<file path="config.mk">
export PLATFORM = asap7
export DESIGN_NAME = line_serializer
export DESIGN_NICKNAME = d
export VERILOG_FILES = /design/src/rtl/ov5640_line_pkg.sv /design/src/rtl/line_serializer.sv
export SDC_FILE = /design/constraint.sdc
export NUM_CORES = 1
export LEC_CHECK = 0
export ABC_AREA = 0
export BUFFER_PORTS_ARGS = -buffer_cell BUFx4_ASAP7_75t_R
export CAP_MARGIN = 25
export CORE_MARGIN = 2
export CORE_UTILIZATION = 49
export CORNER = BC
export CTS_CLUSTER_SIZE = 25
export DETAILED_ROUTE_END_ITERATION = 10
export GPL_TIMING_DRIVEN = 0
export PLACE_DENSITY = 0.73
export SKIP_CTS_REPAIR_TIMING = 1
export SLEW_MARGIN = 15
export SYNTH_ARGS = -nofsm -noshare
export SYNTH_HDL_FRONTEND = slang
export SYNTH_SLANG_ARGS = --single-unit
</file>
<file path="constraint.sdc">
# times in ps, capacitances in fF
create_clock -name clk -period 730 [get_ports clk]
set_input_delay 146 -clock clk [delete_from_list [all_inputs] [get_ports clk]]
set_output_delay 146 -clock clk [all_outputs]
set_load 0.5 [all_outputs]
</file>
<file path="src/rtl/ov5640_line_pkg.sv">
// ----------------------------------------------------------------------------
// ov5640_line_pkg
// Shared definitions for the OV5640 line path (line collector and line
// serializer): default geometry, column index width, FSM state encoding and
// the border test used when emitting pixels.
// ----------------------------------------------------------------------------
package ov5640_line_pkg;

    localparam int LINE_W_DEFAULT = 320;
    localparam int BORDER_DEFAULT = 2;
    localparam int ROWS_DEFAULT   = 240;

    // Column index width; wide enough for the default 320-pixel line.
    localparam int COL_W = 9;

    typedef enum logic {
        ST_IDLE = 1'b0,
        ST_SEND = 1'b1
    } line_state_e;

    // True when the column falls inside the forced-zero border at either edge.
    function automatic logic in_border(input logic [COL_W-1:0] col,
                                       input int line_w,
                                       input int border);
        return (int'(col) < border) || (int'(col) >= (line_w - border));
    endfunction

endpackage

</file>
<file path="src/rtl/line_serializer.sv">
// ----------------------------------------------------------------------------
// line_serializer
// Accepts a whole binary line (1 bit per pixel) and emits it one pixel per
// accepted cycle, with column/first/last/frame markers. The BORDER columns at
// each edge of the line are forced to 0. A new line can be accepted on the
// same edge as the last pixel of the current one, so lines stream gap-free.
//
// Ports:
//   clk         in   single clock, rising edge
//   rst         in   synchronous reset, active-high
//   line_in     in   [LINE_W] line to transmit, bit k = column k
//   line_valid  in   line_in is valid
//   line_ready  out  line_in is accepted this cycle
//   pix_data    out  current pixel
//   pix_valid   out  pixel outputs are valid
//   pix_ready   in   downstream accepts the pixel
//   pix_col     out  [9] column of the current pixel
//   pix_first   out  high with column 0
//   pix_last    out  high with column LINE_W-1
//   frame_last  out  high on every pixel of row ROWS-1
//   start       out  one-cycle pulse the cycle after a line is accepted
// ----------------------------------------------------------------------------
module line_serializer
    import ov5640_line_pkg::*;
#(
    parameter int LINE_W = LINE_W_DEFAULT,
    parameter int BORDER = BORDER_DEFAULT,
    parameter int ROWS   = ROWS_DEFAULT
) (
    input  logic              clk,
    input  logic              rst,
    input  logic [LINE_W-1:0] line_in,
    input  logic              line_valid,
    output logic              line_ready,
    output logic              pix_data,
    output logic              pix_valid,
    input  logic              pix_ready,
    output logic [COL_W-1:0]  pix_col,
    output logic              pix_first,
    output logic              pix_last,
    output logic              frame_last,
    output logic              start
);

    localparam int ROW_W = (ROWS > 1) ? $clog2(ROWS) : 1;
    localparam logic [COL_W-1:0] COL_LAST = COL_W'(LINE_W - 1);
    localparam logic [ROW_W-1:0] ROW_LAST = ROW_W'(ROWS - 1);

    line_state_e       state_q, state_d;
    logic [COL_W-1:0]  col_q, col_d;
    logic [ROW_W-1:0]  row_q, row_d;
    logic [LINE_W-1:0] buf_q, buf_d;
    logic              start_q, start_d;

    logic at_last;
    logic pix_fire;
    logic line_fire;

    assign at_last    = (col_q == COL_LAST);
    assign pix_valid  = (state_q == ST_SEND);
    assign pix_col    = col_q;
    assign pix_first  = pix_valid && (col_q == '0);
    assign pix_last   = pix_valid && at_last;
    assign frame_last = pix_valid && (row_q == ROW_LAST);
    assign start      = start_q;

    // A new line may be taken while idle, or on the edge that retires the
    // final pixel of the current line (gap-free back-to-back streaming).
    assign line_ready = (state_q == ST_IDLE) || (pix_valid && pix_ready && at_last);
    assign pix_fire   = pix_valid && pix_ready;
    assign line_fire  = line_valid && line_ready;

    // Pixel mux is the only combinational path from the line buffer.
    assign pix_data = pix_valid && !in_border(col_q, LINE_W, BORDER) && buf_q[col_q];

    always_comb begin
        state_d = state_q;
        col_d   = col_q;
        row_d   = row_q;
        buf_d   = buf_q;
        start_d = 1'b0;
        case (state_q)
            ST_IDLE: begin
                if (line_fire) begin
                    state_d = ST_SEND;
                    col_d   = '0;
                    buf_d   = line_in;
                    start_d = 1'b1;
                end
            end
            ST_SEND: begin
                if (pix_fire) begin
                    if (at_last) begin
                        row_d = (row_q == ROW_LAST) ? '0 : row_q + 1'b1;
                        col_d = '0;
                        if (line_fire) begin
                            buf_d   = line_in;
                            start_d = 1'b1;
                        end else begin
                            state_d = ST_IDLE;
                        end
                    end else begin
                        col_d = col_q + 1'b1;
                    end
                end
            end
            default: state_d = ST_IDLE;
        endcase
    end

    always_ff @(posedge clk) begin
        if (rst) begin
            state_q <= ST_IDLE;
            col_q   <= '0;
            row_q   <= '0;
            buf_q   <= '0;
            start_q <= 1'b0;
        end else begin
            state_q <= state_d;
            col_q   <= col_d;
            row_q   <= row_d;
            buf_q   <= buf_d;
            start_q <= start_d;
        end
    end

endmodule

</file>
==> out/summary.txt, run 1 <==
Status: finished clean
Via Count: 19,600
Total Wirelength: 7970 µm
P per Cell Area: 5960 nW/µm²
Leading area contributor after synthesis: DFFHQNx1
Ranking of synthesized cells by area: DFFHQNx1 (41%), OA211x2 (20%), NAND2x1 (16%)
Final Util: 59.7%
PortBufs: 338
Worst slack at placement: 262 ps
DRC viols: 0
Die ar.: 686 µm²
Core Footprint: 484 µm²
Htree depth: 1
Period minus WS final: 546 ps
Initial Util: 49.8%
Max frequency: 1830 MHz
Setup TNS: 0 ps
Async set-reset flop share out of synthesis: 0%
Site row count: 81
Count of cell types in the netlist: 31
Clock root buffer: BUFx8
Top-area cell type share of the netlist area: 41.0%
Internal cell power: 1.29 mW
CP Class: register to output port
Mapped Nets: 2,141
Global-route wire length before repair: 11,100 µm
Area taken by multi-input logic gates: 120 µm²
CTS tree: built
N_diodes: 0
Clock power share: 33.3%
Critical path cell sequence: INVx1 -> BUFx2 -> BUFx3 -> OAI21x1 -> AO21x1 -> AO21x1 -> OA33x2 -> OR5x1 -> AND5x1 -> OR3x1 -> BUFx4
Total global-route track usage: 13.5%
GPL Wtd Cong: 0.618
Crit-path max FO: 10
Endpoints failing hold: 0
Worst setup margin: 184 ps
Fill count: 2,531
Clock Latency Late Sink: 69 ps
Max-Cap Viols: 0
Syn Area/Cell: 0.133 µm²
Drt pass-1 iters: 4
Critical Path End Type: output port
Number of global-route vias before repair: 17,500
WL/cell: 3.39 µm
Clock sink count: 339
Netlist Area Pre-Place: 241 µm²
Max VDD drop: 2.31 mV
GR M3 Demand/Resource: 26.0%
Most common cell in the netlist: NAND2x1
Worst path required time: 584 ps
GRT M4 Usage: 5.47%
Sequential share of the synthesized area: 41.0%
Slew Viols, Final: 0
Yosys warns: 1
Syn Inst Count: 1,817
Fin crit share: 74.8%
Syn-to-layout area delta: 19.7%
Delay-heaviest family, CP: buffers and inverters
Layer with the highest usage: M2
Slowest-stage cell, CP: DFFHQNx1
Worst Path Arrival: 400 ps
NetSw: 0.431 mW
Synth Register Bits: 339
Sw frac: 25.0%
Horiz. Die Dim: 26.2 µm
Post-synth top cells: NAND2x1 (433), OA211x2 (424), DFFHQNx1 (339)
Setup repair after global routing missed its margin: false
Fin nets: 2,500
Num CTS Buffers: 19
Pin count of the biggest net entering global routing: 25
CTS clk-pin slew, worst paths: 14 ps
Share of power burned in combinational logic: 19.9%
CP bufs+invs: 4
Ports: 340
Seq pwr share: 46.8%
Register-to-register setup slack: 423 ps
DR iter-0 viols: 575
Reg area: 98.9 µm²
Final setup violation count: 0
Slowest cell delay on critical path: 47 ps
Clock buffer depth: 3
Max-Slew Margin vs Limit: 70.4%
Grt ovf: 0
Share of layout cells above drive strength 1: 49.5%
Most common cell on crit path: AO21x1
M2 GRT Util: 30.3%
Hold Path Class: register to register
Type of origin of the critical path: register
Worst-margin pin slew: 94.8 ps
P_leak: 196 nW
Final HPWL DP: 5930 µm
Height of the die: 26.2 µm
Vias per inst: 8.32
Clk_skew: 6.48 ps
Main synth FF type: DFFHQNx1
Post-DRT Antenna Nets: 0
-- worst reg2reg max path: stages, from the launching register on --
cell and delay, ps:
DFFHQNx1 47, BUFx2 34, BUFx2 37, OR4x1 49
AO21x1 24, BUFx6f 19, BUFx12f 23, BUFx12f 31
NAND2x1 11, OA211x2 20
-- power groups by stage --
| stage | Clock [mW] | Sequential, mW | Combinational (mW) |
|---|---|---|---|
| CTS | 0.573 | 0.807 | 0.340 |
| global placement | 0 | 0.827 | 0.336 |
| finish | 0.573 | 0.806 | 0.342 |
| detailed placement | 0 | 0.827 | 0.338 |
| floorplan | 0 | 0.822 | 0.244 |
| global route | 0.591 | 0.808 | 0.354 |
-- metrics by stage --
step	hold WS (ps)	std cells	total power, mW	instance area, µm²
4_1_cts	47.8	2350	1.72	289
2_1_floorplan	45.1	1817	1.07	241
3_5_place_dp	47.3	2317	1.17	281
3_3_place_gp	46.6	2317	1.16	281
6_report	47.8	2350	1.72	289
5_1_grt	49.9	2350	1.75	289
-- area by class of cell --
type / count / share of cell area, %
multi-input cells: 1187 / 41.5
flip-flops and latches: 339 / 34.2
repair buffers: 338 / 11.9
plain buffers: 171 / 6.02
clock buffers: 33 / 2.92
inverters: 120 / 1.82
well taps: 162 / 1.63
-- cell usage in the layout (no fill, tap or decap), types with 3 or more instances in the layout --
cell type and instances:
AND2x2 64, AND3x1 28, AND4x1 4, AO21x1 73, AO221x1 10, AO222x2 5, AOI211x1 3, AOI21x1 3
AOI22x1 6, BUFx12 5, BUFx12f 22, BUFx16f 16, BUFx2 107, BUFx3 42, BUFx4 338, BUFx4f 5
BUFx8 3, DFFHQNx1 339, INVx1 120, NAND2x1 433, NOR2x1 12, OA211x2 424, OA21x2 24, OAI21x1 15
OR2x2 14, OR3x1 44, OR4x1 7, OR5x1 4, XNOR2x2 3, XOR2x2 4
-- routing by layer --
layer  share of wire [%]  wire length, µm  vias up
M7                     0                0        -
M6                 0.050                4        2
M5                   5.6              443        8
M4                    15             1170      263
M3                    45             3570     1646
M2                    35             2780    10600
M1                     -                -     7047
-- final timing paths --
path,from,end,cells after the start
setup / recovery,pix_col[1],pix_data,11
setup reg to reg,pix_col[1],buf_q[107],9
hold reg to reg,row_q[7],row_q[7],2
hold / removal,row_q[7],row_q[7],2
-- cells by family after synthesis --
| family | synth area share [%] |
|---|---|
| simple gates | 22.3 |
| buf+inv | 9.38 |
| compound gates | 26.9 |
| flops | 41.0 |
| xor+xnor | 0.465 |
-- flip-flops by register name (all words and copies together) (netlist names) --
name / count
row_q: 8
buf_q: 320
pix_valid: 1
start: 1
pix_col: 9
Note: power is estimated with default switching activity, not from simulation.
==> run 2: changes to the inputs <==
--- a/config.mk
+++ b/config.mk
@@ -5,7 +5,7 @@
 export SDC_FILE = /design/constraint.sdc
 export NUM_CORES = 1
 export LEC_CHECK = 0
-export ABC_AREA = 0
+export ABC_AREA = 1
 export BUFFER_PORTS_ARGS = -buffer_cell BUFx4_ASAP7_75t_R
 export CAP_MARGIN = 25
 export CORE_MARGIN = 2
@@ -14,7 +14,7 @@
 export CTS_CLUSTER_SIZE = 25
 export DETAILED_ROUTE_END_ITERATION = 10
 export GPL_TIMING_DRIVEN = 0
-export PLACE_DENSITY = 0.73
+export PLACE_DENSITY = 0.75
 export SKIP_CTS_REPAIR_TIMING = 1
 export SLEW_MARGIN = 15
 export SYNTH_ARGS = -nofsm -noshare
==> constraint.sdc (replaced) <==
# times in ps, capacitances in fF
create_clock -name clk -period 490 [get_ports clk]
set_input_delay 98 -clock clk [delete_from_list [all_inputs] [get_ports clk]]
set_output_delay 98 -clock clk [all_outputs]
set_load 0.5 [all_outputs]
==> out/summary.txt, run 2 <==
Status: finished clean
Count of cell types in the netlist: 34 (+9.7%)
Worst Path Arrival: 382 ps (-18 ps)
N_diodes: 0 (unchanged)
PortBufs: 338 (unchanged)
Post-DRT Antenna Nets: 0 (unchanged)
Grt ovf: 0 (unchanged)
Leading area contributor after synthesis: DFFHQNx1
Hold Path Class: register to register
WL M4: 991 µm (-15%)
WL/cell: 3.21 µm (-5.3%)
Final setup violation count: 0 (unchanged)
Most frequent cells in the layout: BUFx4 (339), DFFHQNx1 (339), OA21x2 (295)
Final HPWL DP: 5810 µm (-2.1%)
HP Start: row_q[1]
Critical Path End Type: output port
DRC viols: 0 (unchanged)
Syn Inst Count: 1,860 (+2.4%)
Setup repair after global routing missed its margin: false
Die ar.: 695 µm² (+1.2%)
Netlist Area Pre-Place: 245 µm² (+1.5%)
Register-to-register setup slack: 177 ps (-247 ps)
Max frequency: 2080 MHz
CP Class: register to output port
Clock Latency Late Sink: 71 ps (+2 ps)
Routed length on M3: 3410 µm (-4.5%)
Via Count: 19,300 (-1.3%)
Htree depth: 1 (unchanged)
Max reg flops: 320 (unchanged)
Share of layout cells above drive strength 1: 47.8% (-1.6 points)
Type of origin of the critical path: register
Syn Area/Cell: 0.132 µm² (-0.89%)
Ports: 340 (unchanged)
Height of the die: 26.4 µm (+0.61%)
Num CTS Buffers: 19 (unchanged)
CTS clk-pin slew, worst paths: 20 ps (+6 ps)
Most common cell in the netlist: DFFHQNx1
Crit-path max FO: 10 (unchanged)
GRT M4 Usage: 5.15% (-0.31 points)
Site row count: 82 (+1.2%)
CTS tree: built
Yosys warns: 1 (unchanged)
Pin count of the biggest net entering global routing: 26 (+4.0%)
DR iter-0 viols: 344 (-40%)
Fin nets: 2,543 (+1.7%)
M2 wire length: 2790 µm (+0.58%)
Hold Path Stages: 1 (-1)
Fin crit share: 97.9%
Max VDD drop: 3.87 mV (+68%)
Ranking of synthesized cells by area: DFFHQNx1 (40%), OA21x2 (12%), NAND2x1 (9.6%)
Finished Cell Area: 292 µm² (+1.1%)
Clock sink count: 339 (unchanged)
Worst-margin pin slew: 82.2 ps (-12.5 ps)
Endpoints failing hold: 0 (unchanged)
Hold path endpoint: row_q[1]
Drt pass-1 iters: 4 (unchanged)
RR Endpoint: buf_q[181]
Vias per inst: 8.06 (-3.2%)
Max-Slew Margin vs Limit: 74.3% (+3.9 points)
M2 GRT Util: 28.6% (-1.8 points)
Horiz. Die Dim: 26.4 µm (+0.61%)
GPL Wtd Cong: 0.605 (-2.1%)
GR M3 Demand/Resource: 24.3% (-1.7 points)
Total global-route track usage: 12.8% (-0.68 points)
Clock buffer depth: 3 (unchanged)
Worst path required time: 392 ps (-192 ps)
Initial Util: 49.6% (-0.25 points)
Async set-reset flop share out of synthesis: 0% (unchanged)
Max-Cap Viols: 0 (unchanged)
Number of global-route vias before repair: 17,300 (-1.2%)
Total Wirelength: 7690 µm (-3.5%)
P_leak: 185 nW (-5.5%)
Reg2reg start: pix_col[4]
Main synth FF type: DFFHQNx1
Syn-to-layout area delta: 19.4%
Sequential share of the synthesized area: 40.4% (-0.59 points)
Core Footprint: 494 µm² (+2.0%)
Final Util: 59.2% (-0.49 points)
Period minus WS final: 480 ps
Global-route wire length before repair: 10,900 µm (-2.0%)
Biggest register: buf_q
Synth Register Bits: 339 (unchanged)
Layer with the highest usage: M2
Clock root buffer: BUFx8
Clk_skew: 9.57 ps (+3.08 ps)
R2R cell count: 13 (+4)
Top-area cell type share of the netlist area: 40.4% (-0.59 points)
Placed Instance Area: 284 µm² (+1.3%)
Mapped Nets: 2,184 (+2.0%)
Slew Viols, Final: 0 (unchanged)
P per Cell Area: 8650 nW/µm² (+45%)
Post-synth top cells: DFFHQNx1 (339), OA21x2 (295), NAND2x1 (270)
[run 2: cell types whose count changed after synthesis, sizes merged, moves of 45 or more]
cell,previous run,this run
NOR2,12,69
OA211,424,190
OA21,24,295
INV,120,165
AOI21,3,56
OAI21,15,102
NAND2,433,272
[run 2: cells by family after synthesis]
| family | count (synthesis) | synth area share (%) |
|---|---|---|
| compound gates | 769 | 35.3 |
| xor+xnor | 1 | 0.0655 |
| buf+inv | 332 | 8.79 |
| flops | 339 | 40.4 |
| simple gates | 419 | 15.4 |
[run 2: power breakdown]
part	internal (mW)	total [mW]	switching, mW
logic	0.291	0.529	0.238
registers	1.14	1.19	0.0489
clock network	0.431	0.814	0.382
total	1.86	2.53	0.670
[run 2: worst max-delay path by stage]
stage                     from  endpoint  slack [ps]  depth (start not counted)
floorplan           pix_col[1]  pix_data         152                         14
detailed placement  pix_col[1]  pix_data          68                         15
global placement    pix_col[1]  pix_data          69                         15
global route        pix_col[1]  pix_data           1                         15
CTS                 pix_col[1]  pix_data          -6                         15
finish              pix_col[1]  pix_data          10                         15
[run 2: area by class of cell]
cell class	count	area, µm²
Timing Repair Buffer	338	34.5
Multi-Input combinational cell	1189	125
Fill cell	2666	201
Tap cell	164	4.78
Clock inverter	3	0.612
Sequential cell	339	98.9
Inverter	165	7.33
Buffer	167	14.2
Clock buffer	29	7.44
[run 2: per-stage QoR]
| step | worst slack [ps] | power [mW] | TNS, ps | hold slack, ps | cells |
|---|---|---|---|---|---|
| global placement | 68.7 | 1.74 | 0 | 36.1 | 2362 |
| floorplan | 152 | 1.59 | 0 | 35.2 | 1860 |
| detailed placement | 68.5 | 1.74 | 0 | 36.8 | 2362 |
| CTS | -6.26 | 2.53 | -6.26 | 37.4 | 2394 |
| finish | 10.0 | 2.53 | 0 | 37.6 | 2394 |
| global route | 1.23 | 2.58 | 0 | 38.4 | 2394 |
[run 2: critical path: stages (launching register included)]
cell and delay, ps:
DFFHQNx1 36, BUFx2 21, INVx1 11, BUFx2 31
NAND2x2 36, BUFx2 43, NOR2x1 18, AOI211x1 15
NOR2x1 11, NOR2x1 10, NOR2x1 14, OAI21x1 12
AOI21x1 9, OAI21x1 11, AOI21x1 7, BUFx4 20
[run 2: layer usage]
metal,share of wire (%),up-vias
M6,0,0
M3,44,1450
M4,13,287
M2,36,10500
M1,-,7066
M7,0,-
M5,6.4,2
==> run 3: changes to the inputs <==
--- a/config.mk
+++ b/config.mk
@@ -11,6 +11,7 @@
 export CORE_MARGIN = 2
 export CORE_UTILIZATION = 49
 export CORNER = BC
+export CTS_BUF_LIST = BUFx2_ASAP7_75t_R
 export CTS_CLUSTER_SIZE = 25
 export DETAILED_ROUTE_END_ITERATION = 10
 export GPL_TIMING_DRIVEN = 0
==> out/summary.txt, run 3 (synthesis gave the netlist of run 2 again) <==
Sw frac: 28.6% (+2.1 points)
Grt ovf: 0 (unchanged)
Pin count of the biggest net entering global routing: 15 (-42%)
Share of layout cells above drive strength 1: 49.0% (+1.2 points)
Syn-to-layout area delta: 18.6%
Horiz. Die Dim: 26.4 µm (unchanged)
Biggest register: buf_q
Seq pwr share: 52.0% (+5.1 points)
Share of power burned in combinational logic: 23.3% (+2.4 points)
Die ar.: 695 µm² (unchanged)
Via Count: 19,500 (+1.1%)
Internal cell power: 1.63 mW (-13%)
N_diodes: 0 (unchanged)
CTS clk-pin slew, worst paths: 19 ps (-2 ps)
Fin crit share: 96.5% (-1.5 points)
Worst-margin pin slew: 83.1 ps (+0.857 ps)
Most frequent cells in the layout: BUFx4 (339), DFFHQNx1 (339), OA21x2 (295)
HP Start: rst
Routed length on M3: 3380 µm (-1.1%)
Critical Path End Type: output port
WL M4: 1050 µm (+5.4%)
Final HPWL DP: 5810 µm (unchanged)
Reg area: 98.9 µm² (unchanged)
NetSw: 0.651 mW (-2.8%)
Max reg flops: 320 (unchanged)
Worst setup margin: 17.3 ps (+7.25 ps)
Number of global-route vias before repair: 17,600 (+1.6%)
Final setup violation count: 0 (unchanged)
Worst Path Arrival: 375 ps (-7 ps)
Vias per inst: 7.98 (-1.0%)
Max frequency: 2120 MHz (+1.5%)
CTS tree: built
Initial Util: 49.6% (unchanged)
Total chip power: 2.28 mW (-10%)
Reg2reg start: pix_col[4]
Post-DRT Antenna Nets: 0 (unchanged)
Dpl cells: 2,362 (unchanged)
P per Cell Area: 7840 nW/µm² (-9.4%)
Worst slack at placement: 68.5 ps (unchanged)
Setup repair after global routing missed its margin: false
P_leak: 182 nW (-1.7%)
Area taken by multi-input logic gates: 125 µm² (unchanged)
WL/cell: 3.18 µm (-1.1%)
Cell Count, Final, Fillers Out: 2,445 (+2.1%)
Clock power share: 24.8% (-7.4 points)
DRC viols: 0 (unchanged)
Worst path required time: 392 ps (about the same)
Clock buffer depth: 3 (unchanged)
Num CTS Buffers: 56 (+37)
Slew Viols, Final: 0 (unchanged)
Total global-route track usage: 13.0% (+0.18 points)
Height of the die: 26.4 µm (unchanged)
Endpoints failing hold: 0 (unchanged)
Core Footprint: 494 µm² (unchanged)
Type of origin of the critical path: register
Period minus WS final: 473 ps (-7.25 ps)
Clk_skew: 6.89 ps (-2.67 ps)
Hold Path Class: input port to register
Global-route wire length before repair: 11,000 µm (+0.84%)
Max VDD drop: 2.60 mV (-33%)
Max-Cap Viols: 0 (unchanged)
DR iter-0 viols: 352 (+2.3%)
Crit-path max FO: 10 (unchanged)
GPL Wtd Cong: 0.605 (unchanged)
Total Wirelength: 7770 µm (+1.0%)
Htree depth: 2 (+1)
Clock Latency Late Sink: 80 ps (+10 ps)
Clock sink count: 339 (unchanged)
Ports: 340 (unchanged)
PortBufs: 338 (unchanged)
Fin nets: 2,586 (+1.7%)
Fill count: 2,689 (+0.86%)
Status: finished clean
Max-Slew Margin vs Limit: 74.0% (-0.27 points)
Clock root buffer: BUFx2
Drt pass-1 iters: 5 (+1)
CP Class: register to output port
Crit. Startpoint: pix_col[1]
M2 wire length: 2810 µm (+0.68%)
Site row count: 82 (unchanged)
-- run 3: changes by cell type in the layout (fill, tap and decap cells not counted) --
cell / change
BUFx12: -4
INVx5: -2
BUFx2: +66
BUFx8: -3
CKINVDCx14: -1
BUFx24: -1
INVx2: +2
BUFx3: +8
BUFx4f: +2
BUFx16f: -16
-- run 3: critical path, stage by stage (launching register included) --
cell and delay, ps:
DFFHQNx1 37, BUFx2 21, INVx1 11, BUFx2 31, NAND2x2 33, BUFx4f 31, OAI22x1 16, OAI21x1 13
NAND2x1 10, OAI21x1 12, NAND2x1 9, OAI21x1 11, NAND2x1 10, OAI21x1 12, AOI21x1 7, BUFx4 20
-- run 3: worst paths after layout --
| check | endpoint | slack [ps] | depth (start not counted) |
|---|---|---|---|
| max | pix_data | 17 | 15 |
| min | pix_valid | 30 | 2 |
| max reg2reg | buf_q[207] | 173 | 13 |
| min reg2reg | row_q[1] | 38 | 1 |
-- run 3: cell type report --
type,count,share of cell area [%]
plain buffers,167,4.95
clock buffers,75,1.88
clock inverters,2,0.0402
inverters,165,2.52
multi-input cells,1189,42.9
flip-flops and latches,339,34.0
well taps,164,1.65
repair buffers,344,12.1
-- run 3: layer usage --
layer / vias to the layer above / share of wire, % / track usage [%]
M7: - / 0 / 0
M6: 0 / 0 / 0
M5: 4 / 6.9 / 5.31
M4: 354 / 13 / 5.80
M3: 1517 / 43 / 24.0
M2: 10500 / 36 / 28.7
M1: 7160 / - / -
-- run 3: per-stage QoR --
| step | area [µm²] | hold slack, ps | util, % | TNS [ps] |
|---|---|---|---|---|
| 2_1_floorplan | 245 | 35.2 | - | 0 |
| 3_3_place_gp | 284 | 36.1 | 57.5 | 0 |
| 3_5_place_dp | 284 | 36.8 | 57.5 | 0 |
| 4_1_cts | 290 | 26.9 | 58.7 | -21.6 |
| 5_1_grt | 291 | 22.5 | 58.8 | 0 |
| 6_report | 291 | 30.3 | 58.8 | 0 |
-- run 3: power groups by stage --
stage | clock [mW] | sequential, mW | combinational (mW)
global placement | 0 | 1.22 | 0.521
global route | 0.600 | 1.19 | 0.549
floorplan | 0 | 1.21 | 0.379
CTS | 0.565 | 1.18 | 0.526
detailed placement | 0 | 1.22 | 0.524
finish | 0.564 | 1.18 | 0.530
